**src/rtl/asi_arb.sv**
```systemverilog
// asi_arb: CH_N-channel burst arbiter that muxes one granted channel onto a RAM port
// and returns read data to the issuer. Define ASI_ARB_QOS_EN for priority-based selection.
module asi_arb #(
  parameter int CH_N   = 4,
  parameter int AW     = 32,
  parameter int DW     = 64,
  parameter int SLV_WS = 2,
  parameter int PRI_W  = 4
) (
  input  logic                    usr_clk,
  input  logic                    usr_reset_n,
  input  logic [CH_N-1:0]         req_v,
  input  logic [CH_N-1:0]         req_we,
  input  logic [CH_N*AW-1:0]      req_addr,
  input  logic [CH_N*DW-1:0]      req_wdata,
  input  logic [CH_N*DW/8-1:0]    req_wstrb,
  input  logic [CH_N-1:0]         req_beat,
  input  logic [CH_N-1:0]         req_last,
`ifdef ASI_ARB_QOS_EN
  input  logic [CH_N*PRI_W-1:0]   req_pri,
`endif
  output logic [CH_N-1:0]         gnt,
  output logic                    m_we,
  output logic                    m_re,
  output logic [AW-1:0]           m_addr,
  output logic [DW-1:0]           m_wdata,
  output logic [DW/8-1:0]         m_wstrb,
  input  logic [DW-1:0]           m_rdata,
  output logic [CH_N-1:0]         rsp_valid,
  output logic                    rsp_last,
  output logic [DW-1:0]           rsp_rdata,
  output logic                    busy
);

  localparam int PTR_W = (CH_N > 1) ? $clog2(CH_N) : 1;

  typedef enum logic {IDLE, GNT} state_t;

  state_t                 state_q;
  logic [CH_N-1:0]        gnt_q;
  logic [PTR_W-1:0]       ptr_q;
  logic [PTR_W-1:0]       gidx;
  logic                   beat_last;

  logic [CH_N*PRI_W-1:0]  pri_sel;
  logic [CH_N-1:0]        cand;
  logic [PTR_W-1:0]       sel_base;
  logic [PTR_W:0]         pos;
  logic [PTR_W-1:0]       idx;
  logic [PRI_W-1:0]       idx_pri;
  logic [PRI_W-1:0]       best_pri;
  logic                   win_found;
  logic [PTR_W-1:0]       win_idx;
  logic [CH_N-1:0]        win_oh;

  logic [CH_N-1:0]        ret_v_d;
  logic                   ret_l_d;
  logic                   dl_busy;

  // Without QoS every channel carries equal priority, which reduces to plain round-robin.
`ifdef ASI_ARB_QOS_EN
  assign pri_sel = req_pri;
`else
  assign pri_sel = '0;
`endif

  always_comb begin
    gidx = '0;
    for (int unsigned i = 0; i < CH_N; i++) begin
      if (gnt_q[i]) gidx = PTR_W'(i);
    end
  end

  // RAM port: OR-mux over the one-hot grant, zero unless the granted channel beats.
  always_comb begin
    m_we      = 1'b0;
    m_re      = 1'b0;
    m_addr    = '0;
    m_wdata   = '0;
    m_wstrb   = '0;
    beat_last = 1'b0;
    for (int unsigned i = 0; i < CH_N; i++) begin
      if (gnt_q[i] && req_beat[i]) begin
        m_we      = m_we | req_we[i];
        m_re      = m_re | ~req_we[i];
        m_addr    = m_addr | req_addr[i*AW +: AW];
        m_wdata   = m_wdata | req_wdata[i*DW +: DW];
        m_wstrb   = m_wstrb | req_wstrb[i*(DW/8) +: DW/8];
        beat_last = beat_last | req_last[i];
      end
    end
  end

  // At burst end the pointer becomes g, so the scan base is g and g itself is masked out.
  always_comb begin
    cand      = (state_q == GNT) ? (req_v & ~gnt_q) : req_v;
    sel_base  = (state_q == GNT) ? gidx : ptr_q;
    win_found = 1'b0;
    win_idx   = '0;
    best_pri  = '0;
    pos       = '0;
    idx       = '0;
    idx_pri   = '0;
    for (int unsigned k = 1; k <= CH_N; k++) begin
      pos = {1'b0, sel_base} + (PTR_W+1)'(k);
      if (pos >= (PTR_W+1)'(CH_N)) pos = pos - (PTR_W+1)'(CH_N);
      idx     = pos[PTR_W-1:0];
      idx_pri = pri_sel[idx*PRI_W +: PRI_W];
      if (cand[idx] && (!win_found || idx_pri > best_pri)) begin
        win_found = 1'b1;
        win_idx   = idx;
        best_pri  = idx_pri;
      end
    end
    win_oh = win_found ? (CH_N'(1) << win_idx) : '0;
  end

  always_ff @(posedge usr_clk or negedge usr_reset_n) begin
    if (!usr_reset_n) begin
      state_q <= IDLE;
      gnt_q   <= '0;
      ptr_q   <= PTR_W'(CH_N - 1);
    end else begin
      case (state_q)
        IDLE: begin
          if (|req_v) begin
            gnt_q   <= win_oh;
            state_q <= GNT;
          end
        end
        GNT: begin
          if (beat_last) begin
            ptr_q <= gidx;
            if (win_found) begin
              gnt_q <= win_oh;
            end else begin
              gnt_q   <= '0;
              state_q <= IDLE;
            end
          end
        end
        default: begin
          gnt_q   <= '0;
          state_q <= IDLE;
        end
      endcase
    end
  end

  assign ret_v_d = gnt_q & {CH_N{m_re}};
  assign ret_l_d = m_re & beat_last;

  generate
    if (SLV_WS == 0) begin : g_ret_comb
      assign rsp_valid = ret_v_d;
      assign rsp_last  = ret_l_d;
      assign dl_busy   = 1'b0;
    end else begin : g_ret_dl
      logic [CH_N-1:0] v_q [SLV_WS];
      logic            l_q [SLV_WS];

      always_ff @(posedge usr_clk or negedge usr_reset_n) begin
        if (!usr_reset_n) begin
          for (int unsigned s = 0; s < SLV_WS; s++) begin
            v_q[s] <= '0;
            l_q[s] <= 1'b0;
          end
        end else begin
          v_q[0] <= ret_v_d;
          l_q[0] <= ret_l_d;
          for (int unsigned s = 1; s < SLV_WS; s++) begin
            v_q[s] <= v_q[s-1];
            l_q[s] <= l_q[s-1];
          end
        end
      end

      always_comb begin
        dl_busy = 1'b0;
        for (int unsigned s = 0; s < SLV_WS; s++) begin
          dl_busy = dl_busy | (|v_q[s]);
        end
      end

      assign rsp_valid = v_q[SLV_WS-1];
      assign rsp_last  = l_q[SLV_WS-1];
    end
  endgenerate

  assign gnt       = gnt_q;
  assign rsp_rdata = m_rdata;
  assign busy      = (state_q == GNT) | dl_busy;

endmodule

```
**config.mk**
```make
export PLATFORM = asap7
export DESIGN_NAME = asi_arb
export DESIGN_NICKNAME = d
export VERILOG_FILES = /design/src/rtl/asi_arb.sv
export SDC_FILE = /design/constraint.sdc
export NUM_CORES = 1
export LEC_CHECK = 0
export BUFFER_PORTS_ARGS = -buffer_cell BUFx3_ASAP7_75t_R
export CAP_MARGIN = 10
export CORE_AREA = 1 1 22.2 22.4
export CORNER = TC
export CTS_BUF_LIST = BUFx4_ASAP7_75t_R BUFx8_ASAP7_75t_R
export DETAILED_ROUTE_END_ITERATION = 8
export DIE_AREA = 0 0 23.2 23.4
export GPL_ROUTABILITY_DRIVEN = 1
export PLACE_DENSITY = 0.42
export SYNTH_ARGS = -nofsm -noshare
export SYNTH_HDL_FRONTEND = slang
export SYNTH_SLANG_ARGS = --single-unit
```
**constraint.sdc**
```tcl
# times in ps, capacitances in fF
create_clock -name usr_clk -period 370 [get_ports usr_clk]
set_input_delay 74 -clock usr_clk [delete_from_list [all_inputs] [get_ports usr_clk]]
set_output_delay 74 -clock usr_clk [all_outputs]
set_load 5 [all_outputs]
```
## Word level (Yosys, flattened, before mapping)

Cells that the tools add are included.

| operators by class | value |
|---|---|
| multiplexer cells | 61 |
| $mul | 0 |
| shifts and indexed selects | 5 |
| reduce and logical (&&, ||, !) cells | 18 |
| $add $sub $neg | 8 |
| magnitude comparators | 11 |
| bitwise gates (word level) | 29 |
| equality and inequality tests | 2 |
| div/mod/pow operators | 0 |

Operators with widths:

| kind | count |
|---|---|
| $mux 64 | 4 |
| $or 64x64->64 | 3 |
| $mux 32 | 4 |
| $or 32x32->32 | 3 |
| $shiftx 16x5->4 const A | 4 |
| $mux 4 | 8 |
| $mux 8 | 4 |
| $mux 1 | 24 |
| $or 8x8->8 | 3 |
| $mux 2 | 11 |
| $ge 3x3->1 const B | 4 |
| $gt 4x4->1 | 3 |
| $lt 2x3->1 const B | 4 |
| $reduce_or 4->1 | 3 |
| $or 1x1->1 | 11 |
| $and 4x4->4 | 2 |
| $bmux 1 s2 | 4 |
| $pmux 4 s2 | 1 |
| $sub 2x1->2 const B | 4 |
| $logic_and 1x1->1 | 7 |
| $add 2x2->3 const B | 2 |
| $not 1->1 | 5 |
| $not 4->4 | 1 |
| $reduce_and 2->1 | 2 |
| 9 further kinds | 13 |

| word-level totals | value |
|---|---|
| flip-flop bits (word level) | 17 |
| RAM bits | 0 |
| input port bits | 498 |
| memories | 0 |
| ROM bits | 0 |
| bits in latches | 0 |
| output and inout bits | 180 |
| word-level logic and storage cells | 141 |

## Depth between registers and ports, before layout

Gate-level depths: netlist of run 1.

| depth | value |
|---|---|
| depth after elaboration | 27 |
| depth in mapped cells | 7 |
| depth with buffers taken out | 6 |

## Worst setup path before layout of run 1

No wires, ideal clock.

| timing path | value |
|---|---|
| path type | reg2out |
| start | register gnt_q[2], in the netlist gnt[2] |
| end | output m_re |
| path slack | 42.6 ps |
| path buffers | 1 |
| arrival time | 253.4 ps |
| stages on the path, launching flop included | 6 |
| required time | 296.0 ps |
| cell sequence | DFFASRHQNx1 > INVx2 > AND2x2 > BUFx2 > AOI221x1 > INVx1 |

| on the way | value |
|---|---|
| cells in the longest elaborated chain, start to end | 4 |

Ends and longest elaborated chain:

| item | line | text |
|---|---|---|
| start, declared | 40 | `logic [CH_N-1:0] gnt_q;` |
| start signal, assigned | 127 | `gnt_q <= win_oh;` |
| start signal, assigned | 135 | `gnt_q <= win_oh;` |
| $logic_and 1x1->1 * | 83 | `if (gnt_q[i] && req_beat[i]) begin` |
| $mux 1 * | 83 |  |
| $or 1x1->1 | 85 | `m_re = m_re \| ~req_we[i];` |
| $mux 1 * | 83 |  |
| end, declared | 24 | `output logic m_re,` |

Mark *: on every way between the ends. The rest lies on a longest branch, timed or not.

## Worst setup path in the final report of run 1

| timing path | value |
|---|---|
| start | register gnt_q[3], in the netlist gnt[3] |
| end | output m_addr[15] |

| on the way | value |
|---|---|
| cells in the longest elaborated chain, start to end | 2 |

Ends and longest elaborated chain:

| item | line | text |
|---|---|---|
| $logic_and 1x1->1 | 83 |  |
| $mux 32 | 83 |  |
| end, declared | 25 | `output logic [AW-1:0] m_addr,` |

No other way between the ends.

==> impl_metrics.yaml, run 1 <==
outcome:
  status: "finished, final reports clean"
floorplan:
  die_h_um: 23.4
  die_w_um: 23.2
  core_um2: 446
  die_area_um2: 543
  io_pins: 678
  num_rows: 78
  initial_core_util_pct: 11.3
min_path:
  hp-class: "in2async"
sta:
  fmaxAchievable_ghz: 2.72
  tightest_slew_ps: 103
  period_minus_slack_ps: 368
  hold_viol_final: 0
  timing.setup.tns_ps: 0
  period_share_pct: 99.4
  relSlewSlack_pct: 67.7
  slew_violations: 0
  fin_skew_ps: 3.16
  setup_ws_ps: 2.29
  setup_viol: 0
  rsz0062_at_grt: "true"
detailed_routing:
  dr_wl_m3_um: 1490
  wirelength_um: 3980
  wl_m2_um: 1260
  drt_iter0_drc: 368
  wl_m4_um: 646
  post_drt_wl_per_cell_um: 3.71
  routed_via_density: 7.88
  drc_errors: 0
  vias: 8460
  drt_pass1_iterations: 5
  ant_nets: 0
clock_network:
  root_buffer: "BUFx4"
  htreeDepth: 1
  hold_buffers: 0
  cts.clk_slew.worst_paths_ps: 22
  clk_latency_ps: 51
  cts_buffers: 3
  cts_sinks: 17
  cts_tree: "built"
  cts_buffer_depth: 2
critical_path:
  endpoint_kind: "primary output"
  critPathLaunchType: "register"
  crit_fanout: 14
  required_ps: 296
  arrival_ps: 294
  critPathKind: "reg2out"
logic_synthesis:
  post_synth_fa_ha_maj_area_fraction_pct: 0
  syn_inst: 434
  syn_avg_cell_area_um2: 0.116
  synth_largest_area_cell: "AO221x1"
  synth_compound_area_share_pct: 61.4
  synth-xor-area-share_pct: 0
  yosysWarnings: 1
  syn_area_um2: 50.3
  yosys-top-cells-area: "AO221x1, AO32x1, BUFx2, DFFASRHQNx1, INVx1"
  synth_cell_types: 28
  yosysSeqAreaShare_pct: 12.8
  synth-simple-area-share_pct: 5.16
  synth-seq-cells: 17
  synth_comb_area_leader: "compound AO/OA/AOI/OAI gates"
  synth_top_area_share_pct: 30.4
final_layout:
  fin_util_pct: 22.5
  diodes: 0
  layout.nets: 1417
  area.growth.synth_to_final_pct: 99.2
  layout-drive-gt1-share_pct: 67.3
  stdcell_area_um2: 100
  stdcell_count: 1074
pwr:
  ir_worst_vdd_mv: 3.33
  p_leak_nw: 101
  power_per_cell_area_nw_per_um2: 13000
place:
  post-dp-hpwl_um: 3140
  post-place-ws_ps: 28.9
  dpl.cell_count: 1059
  place.gp.congestion: 0.635
  portBuffers: 549
  post_dp_cell_area_um2: 97.3
global_routing:
  grt_pass1_wl_um: 5210
  grt.total_usage_pct: 7.90
  grt_max_degree: 42
  grt_pass1_vias: 8024
  grt_overflow: 0
run:
  max_cap_viol_count: 0
-- sequential cells by signal, summed over array words and instances, names as in the netlist --
signal	count
g_ret_dl.v_q	4
gnt	4
rsp_valid	4
ptr_q	2
g_ret_dl.l_q	1
rsp_last	1
state_q	1
-- synthesized netlist by cell type --
| library cell | number |
|---|---|
| AND2x2 | 6 |
| AND2x4 | 1 |
| AND3x1 | 2 |
| AND4x1 | 3 |
| AO21x1 | 4 |
| AO221x1 | 105 |
| AO22x1 | 1 |
| AO32x1 | 107 |
| AO33x2 | 1 |
| AOI21x1 | 2 |
| AOI221x1 | 2 |
| BUFx2 | 123 |
| BUFx3 | 1 |
| BUFx6f | 1 |
| DFFASRHQNx1 | 17 |
| INVx1 | 22 |
| INVx2 | 2 |
| INVx3 | 1 |
| NAND2x1 | 6 |
| NOR2x1 | 5 |
| OA211x2 | 3 |
| OA21x2 | 7 |
| OAI21x1 | 4 |
| OAI22x1 | 2 |
| OR2x2 | 3 |
| OR4x1 | 1 |
| OR5x1 | 1 |
| TIEHIx1 | 1 |
-- logic make-up (layout without fill, tap and decap cells) --
family	after synthesis	in the layout
buffers and inverters	150	618
and+or+nand+nor	28	28
DFF	17	17
other	1	17
AOI/OAI and AO/OA	238	238
-- metrics by stage --
stage / hold WS (ps) / total power, W
floorplan: 46.6 / 0.000819
global placement: 47.5 / 0.00123
detailed placement: 47.1 / 0.00123
CTS: 19.6 / 0.00127
global route: 18.9 / 0.00135
finish: 17.7 / 0.00130
-- worst max-delay path: stages, from the launching register on --
cell and delay [ps]:
DFFASRHQNx1 69, INVx3 11, AND2x6 31, BUFx12f 22, AO32x1 38, AO221x1 32
BUFx3 25
-- report_power, final --
group          total (W)  internal [W]  switching (W)
combinational    0.00119      0.000543       0.000652
sequential     0.0000741     0.0000627      0.0000114
clock          0.0000336     0.0000154      0.0000182
total            0.00130      0.000621       0.000681
-- final timing paths --
kind | startpoint | to | slack (ps) | cells past startpoint
worst max-delay path | gnt[3] | m_addr[15] | 2 | 6
worst min register to register | g_ret_dl.l_q[1] | rsp_last | 46 | 1
min in group usr_clk | g_ret_dl.l_q[1] | rsp_last | 46 | 1
worst max register to register | gnt[3] | gnt[0] | 51 | 7
worst min-delay path | usr_reset_n | rsp_valid[2] | 18 | 1
max in group asynchronous | usr_reset_n | ptr_q[0] | 314 | 1
-- layout by cell type, fill, tap and decap left out, drive strengths merged, types with 3 or more instances in the layout --
master	synthesis	layout
BUF	125	592
AO32	107	107
AO221	105	105
INV	25	26
DFFASRHQN	17	17
TIEHI	1	17
OA21	7	7
AND2	7	7
NAND2	6	6
NOR2	5	5
OAI21	4	4
AO21	4	4
OR2	3	3
AND4	3	3
OA211	3	3
-- metal layers --
metal,vias to the layer above,part of all wire (%),global-route usage (%)
M3,1003,38,12.4
M6,0,0.88,0.743
M1,2789,-,-
M4,454,16,5.61
M2,4166,32,15.2
M7,-,0,0
M5,48,14,6.22
-- layout make-up --
cell class	count	area [µm²]
Clock inverter	1	0.0583
Tie cell	17	0.744
Sequential cell	17	6.44
Inverter	25	1.17
Multi-Input combinational cell	266	33.7
Timing Repair Buffer	589	53.3
Clock buffer	3	0.306
Tap cell	156	4.55
Fill cell	1970	346
-- repair_timing --
| item | 4_1_cts | 5_1_grt |
|---|---|---|
| setup buffers | 1 | 5 |
| endpoints found under the hold margin | 0 | 0 |
| cloned | 0 | 6 |
| setup endpoints to repair | 38 | 73 |
| pin swaps | 5 | 18 |
| resized for setup | 7 | 30 |
No activity file was read; power rests on OpenSTA's default activity.
==> run 2: changes to the inputs <==
==> constraint.sdc (replaced) <==
# times in ps, capacitances in fF
create_clock -name usr_clk -period 370 [get_ports usr_clk]
set_input_delay 55.5 -clock usr_clk [delete_from_list [all_inputs] [get_ports usr_clk]]
set_output_delay 55.5 -clock usr_clk [all_outputs]
set_load 5 [all_outputs]
==> run 2 against run 1 <==
Largest power group unchanged. Critical path depth stayed put. Final area is 0.96% lower. Die area stayed put. Combinational power hardly changed. Sequential share of layout area is 0.062 points higher. The flow now finishes with violations (negative setup slack). Fmax is 0.66% lower. Final cell count is 0.47% lower. Via count is 1.2% lower. Sequential cell count stayed put.
==> impl_metrics.yaml, run 2 (synthesis results as in run 1) <==
pwr:
  ir_worst_vdd_mv: 3.22
  p_seq_share_pct: 5.8
  swShare_pct: 52.4
  power_per_cell_area_nw_per_um2: 12900
  p_comb_share_pct: 91.6
  internal-power_w: 0.000611
  p_switching_w: 0.000673
  p_leak_nw: 99.0
  clock_power_share_pct: 2.6
critical_path:
  path_buf_inv: 3
  rr_endpoint: "gnt[1]"
  critPathLaunchType: "register"
  ff2ff_setup_slack_ps: 66
  arrival_ps: 315
  endpoint_kind: "primary output"
  crit_family: "compound AO/OA/AOI/OAI gates"
  required_ps: 315
  critPathKind: "reg2out"
  reg2reg_depth: 7
  r2r-start: "gnt[2]"
  slowest_stage: "DFFASRHQNx1"
  cp_slowest_stage_delay_ps: 65
  cp_cell_sequence: "INVx2 -> AND2x6 -> BUFx12f -> AO32x1 -> AO221x1 -> BUFx3"
  path_depth: 6
  crit_fanout: 30
place:
  place.gp.congestion: 0.625
  dpl.cell_count: 1054
  post-dp-hpwl_um: 3090
  portBuffers: 549
floorplan:
  die_h_um: 23.4
  die_area_um2: 543
  die_w_um: 23.2
  initial_core_util_pct: 11.3
  num_rows: 78
  core_um2: 446
  io_pins: 678
final_layout:
  multiInputGateArea_um2: 33.6
  fin_util_pct: 22.3
  regArea_um2: 6.44
  layout-drive-gt1-share_pct: 67.1
  final_common_cell: "BUFx3"
  layout.nets: 1412
  area.growth.synth_to_final_pct: 97.3
  stdcell_count: 1069
  nFillCells: 1969
  layout_common_cells: "BUFx3, AO32x1, AO221x1"
  diodes: 0
global_routing:
  grt_overflow: 0
  grt_max_degree: 47
  grt.total_usage_pct: 7.83
  grt_pass1_vias: 7930
  grt_pass1_wl_um: 5160
sta:
  fin_skew_ps: 3.79
  period_share_pct: 100
  tightest_slew_ps: 129
  rsz0062_at_grt: "true"
  fmaxAchievable_ghz: 2.70
  setup_viol: 1
  setup_ws_ps: -0.173
  hold_ws_ps: 1.20
  slew_violations: 0
  relSlewSlack_pct: 59.7
  hold_viol_final: 0
  period_minus_slack_ps: 370
min_path:
  hp-class: "in2async"
detailed_routing:
  wirelength_um: 3870
  dr_wl_m3_um: 1430
  drt_iter0_drc: 359
  post_drt_wl_per_cell_um: 3.62
  routed_via_density: 7.82
  ant_nets: 0
  drc_errors: 0
  wl_m4_um: 657
  vias: 8356
  drt_pass1_iterations: 5
  wl_m2_um: 1190
clock_network:
  hold_buffers: 0
  htreeDepth: 1
  cts.clk_slew.worst_paths_ps: 22
  cts_tree: "built"
  cts_buffer_depth: 2
  clk_latency_ps: 52
  cts_sinks: 17
  cts_buffers: 3
  root_buffer: "BUFx4"
run:
  max_cap_viol_count: 0
outcome:
  status: "finished with violations"
  failed_checks: "negative setup slack"
[run 2: changes by cell type in the layout (fill, tap and decap cells not counted)]
cell	delta
AND2x2	+1
AND2x6	-1
BUFx12f	-1
BUFx3	+4
BUFx4f	-7
BUFx6f	-1
[run 2: cell type report]
cell class                      instances  share of cell area [%]
Clock buffer                            3                   0.308
Clock inverter                          1                  0.0588
Inverter                               25                    1.18
Multi-Input combinational cell        266                    33.8
Sequential cell                        17                    6.49
Tap cell                              156                    4.58
Tie cell                               17                   0.749
Timing Repair Buffer                  584                    52.8
[run 2: routing by layer]
metal  global-route usage, %  vias up  share of wire [%]
M6                     0.743        6               0.90
M7                         0        -                  0
M2                      15.3     3979                 31
M1                         -     2779                  -
M3                      12.3     1080                 37
M4                      5.18      454                 17
M5                      6.34       58                 14
[run 2: worst max path at each step]
stage,to,from,slack (ps)
finish,m_addr[10],gnt[1],-0.2
global route,m_addr[10],gnt[1],-7
CTS,m_addr[1],gnt[1],1
detailed placement,m_wdata[61],gnt[3],42
global placement,m_wdata[61],gnt[3],46
floorplan,m_re,gnt[2],61
[run 2: stage by stage]
step	worst slack (ps)	power (W)	setup TNS, ps	cell area, µm²
after global placement	46.4	0.00123	0	97.0
after detailed placement	42.1	0.00122	0	97.0
after floorplan	61.1	0.000819	0	51.0
after CTS	1.07	0.00126	0	97.5
final	-0.173	0.00128	-0.173	99.3
after global routing	-7.17	0.00133	-25.7	99.3
[run 2: power groups by stage]
stage               Combinational (W)  Clock (W)  Sequential (W)
floorplan                    0.000743          0       0.0000762
CTS                           0.00115  0.0000337       0.0000746
detailed placement            0.00115          0       0.0000759
finish                        0.00118  0.0000333       0.0000742
global route                  0.00122  0.0000354       0.0000755
global placement              0.00115          0       0.0000759
[run 2: timing repair]
item                                    CTS  global route
endpoints found under the hold margin     0             0
endpoints found under the setup margin   44            65
pin swaps                                 1            19
setup buffers                             1             7
gates cloned                              0             3
resized for setup                         2            17
==> run 3: changes to the inputs <==
ABC_AREA = 1   (was not set)
CORE_AREA = 1 1 22.3 22.5   (was 1 1 22.2 22.4)
DIE_AREA = 0 0 23.3 23.5   (was 0 0 23.2 23.4)
PLACE_DENSITY = 0.43   (was 0.42)
==> run 3 against run 2 <==
The flow now finishes without violations. Power is 2.5% higher. Critical path depth is 1 lower. Core utilization is 0.75 points higher. Sequential power is 6.1% lower. Sequential share of layout area is 0.31 points lower. Count of clock-buffer cells in the layout stayed put. Via count is 2.4% higher. Synthesized cell count is 12% higher. Combinational power hardly changed. Final cell count is 4.7% higher. Fmax is 1.6% higher. Critical path type unchanged. Critical endpoint is now m_wdata[46].
==> impl_metrics.yaml, run 3 <==
final_layout:
  layout_common_cells: "BUFx3, AO32x1, AO221x1"
  area.growth.synth_to_final_pct: 87.4
  multiInputGateArea_um2: 38.1
  diodes: 0
  stdcell_count: 1119
  final_common_cell: "BUFx3"
  regArea_um2: 6.44
  layout.nets: 1460
  nFillCells: 2075
  layout-drive-gt1-share_pct: 64.6
place:
  post-dp-hpwl_um: 3630
  dpl.cell_count: 1104
  place.gp.congestion: 0.618
  portBuffers: 549
clock_network:
  root_buffer: "BUFx8"
  clk_latency_ps: 45
  cts_tree: "built"
  cts.clk_slew.worst_paths_ps: 15
  cts_sinks: 17
  cts_buffer_depth: 2
  cts_buffers: 3
  htreeDepth: 1
logic_synthesis:
  yosysWarnings: 1
  synth-simple-area-share_pct: 10.5
  async_flop_share_pct: 100
  yosysSeqAreaShare_pct: 11.6
  synth_common_cells: "BUFx2, AO32x1, AO221x1, INVx1, DFFASRHQNx1"
  syn_inst: 484
  synth-seq-cells: 17
  synth_compound_area_share_pct: 56.9
  synth_most_common_cell: "BUFx2"
  syn_avg_cell_area_um2: 0.115
  synth_comb_area_leader: "compound AO/OA/AOI/OAI gates"
  yosys-top-cells-area: "AO221x1, AO32x1, BUFx2, DFFASRHQNx1, OAI21x1"
  synth-main-ff-cell: "DFFASRHQNx1"
  synth_largest_area_cell: "AO221x1"
  synth_top_area_share_pct: 27.5
  synth-xor-area-share_pct: 0.577
  syn_area_um2: 55.6
  post_synth_fa_ha_maj_area_fraction_pct: 0
  synth_cell_types: 29
critical_path:
  required_ps: 315
  arrival_ps: 309
  crit_fanout: 41
  critPathKind: "reg2out"
  endpoint_kind: "primary output"
  critPathLaunchType: "register"
detailed_routing:
  drt_iter0_drc: 358
  routed_via_density: 7.64
  vias: 8553
  post_drt_wl_per_cell_um: 3.86
  ant_nets: 0
  drt_pass1_iterations: 5
  wirelength_um: 4320
  drc_errors: 0
global_routing:
  use_m4_pct: 8.32
  busiest_layer: "M2"
  grt_overflow: 0
  grt_pass1_vias: 8041
  gr-usage-m3_pct: 13.2
  grt_use_m2_pct: 14.6
  grt_max_degree: 67
  grt_pass1_wl_um: 5650
  grt.total_usage_pct: 8.78
sta:
  slew_violations: 0
  rsz0062_at_grt: "true"
  timing.setup.tns_ps: 0
  hold_viol_final: 0
  hold_ws_ps: 10.8
  fin_skew_ps: 1.68
  relSlewSlack_pct: 68.7
  period_share_pct: 98.5
  period_minus_slack_ps: 364
  fmaxAchievable_ghz: 2.74
  tightest_slew_ps: 100
  setup_viol: 0
floorplan:
  io_pins: 678
  die_w_um: 23.3
  die_area_um2: 548
  die_h_um: 23.5
  num_rows: 79
  initial_core_util_pct: 12.3
  core_um2: 453
pwr:
  power_w: 0.00132
  clock_power_share_pct: 3.6
  ir_worst_vdd_mv: 3.49
  p_leak_nw: 102
  p_seq_share_pct: 5.3
  swShare_pct: 53.8
  power_per_cell_area_nw_per_um2: 12600
  p_comb_share_pct: 91.1
  p_switching_w: 0.000709
  internal-power_w: 0.000608
min_path:
  hp-class: "in2async"
outcome:
  status: "finished, final reports clean"
run:
  max_cap_viol_count: 0
-- run 3: changes by cell type in the layout (fill, tap and decap cells not counted), sizes merged, moves of 6 or more --
cell   previous run  this run
OAI21             4        14
INV              26        39
NAND2             6        19
NOR2              5        16
OR3               0         6
-- run 3: power by group through the flow --
stage                     Clock [W]  Combinational [W]  Sequential [W]
after floorplan                   0           0.000849       0.0000705
after global placement            0            0.00118       0.0000736
after detailed placement          0            0.00118       0.0000734
after CTS                 0.0000483            0.00119       0.0000724
after global routing      0.0000498            0.00125       0.0000701
final                     0.0000476            0.00120       0.0000697
-- run 3: cells by family after synthesis --
kind of cell,after synthesis
simple gates,54
buf+inv,164
xor+xnor,2
compound gates,246
flops,17
other cells,1
-- run 3: worst max-delay path, stage by stage, from the launching register on --
cell and delay (ps):
DFFASRHQNx1 72, INVx2 27, AND2x4 34, BUFx6f 31, AO221x1 48, BUFx3 28
-- run 3: layout make-up --
cell class	count	area share [%]
repair buffers	583	49.8
multi-input cells	302	36.6
flip-flops and latches	17	6.18
well taps	158	4.42
inverters	38	1.80
tie cells	17	0.714
clock buffers	3	0.504
clock inverters	1	0.0560
-- run 3: what timing repair did --
item / in CTS / in global routing
hold buffers: 0 / 0
setup buffers: 2 / 7
pin swaps: 1 / 9
gates cloned: 0 / 2
endpoints found under the setup margin: 79 / 101
resized for setup: 4 / 15
-- run 3: through the flow --
step           setup slack (ps)  instance area, µm²  utilization, %
2_1_floorplan              34.7                56.3               -
3_3_place_gp              -4.15                 102            22.5
3_5_place_dp              -5.58                 102            22.5
4_1_cts                   0.611                 103            22.7
5_1_grt                   -4.05                 104            23.0
6_report                   5.66                 104            23.0
-- run 3: path summary, 6_finish.rpt --
path                                  from           to  slack [ps]  cells past startpoint
hold reg to reg            g_ret_dl.l_q[1]     rsp_last          47                      1
min in group usr_clk       g_ret_dl.l_q[1]     rsp_last          47                      1
max in group asynchronous      usr_reset_n     ptr_q[0]         322                      1
setup reg to reg                   state_q       gnt[2]          12                     14
hold / removal                 usr_reset_n     rsp_last          11                      1
setup / recovery                    gnt[0]  m_wdata[46]           6                      5
-- run 3: layer usage --
layer	up-vias	wire length, µm	part of all wire (%)
M3	933	1490	35
M4	444	848	20
M5	28	731	17
M2	4235	1230	28
M1	2911	-	-
M6	2	16	0.37
M7	-	3	0.069
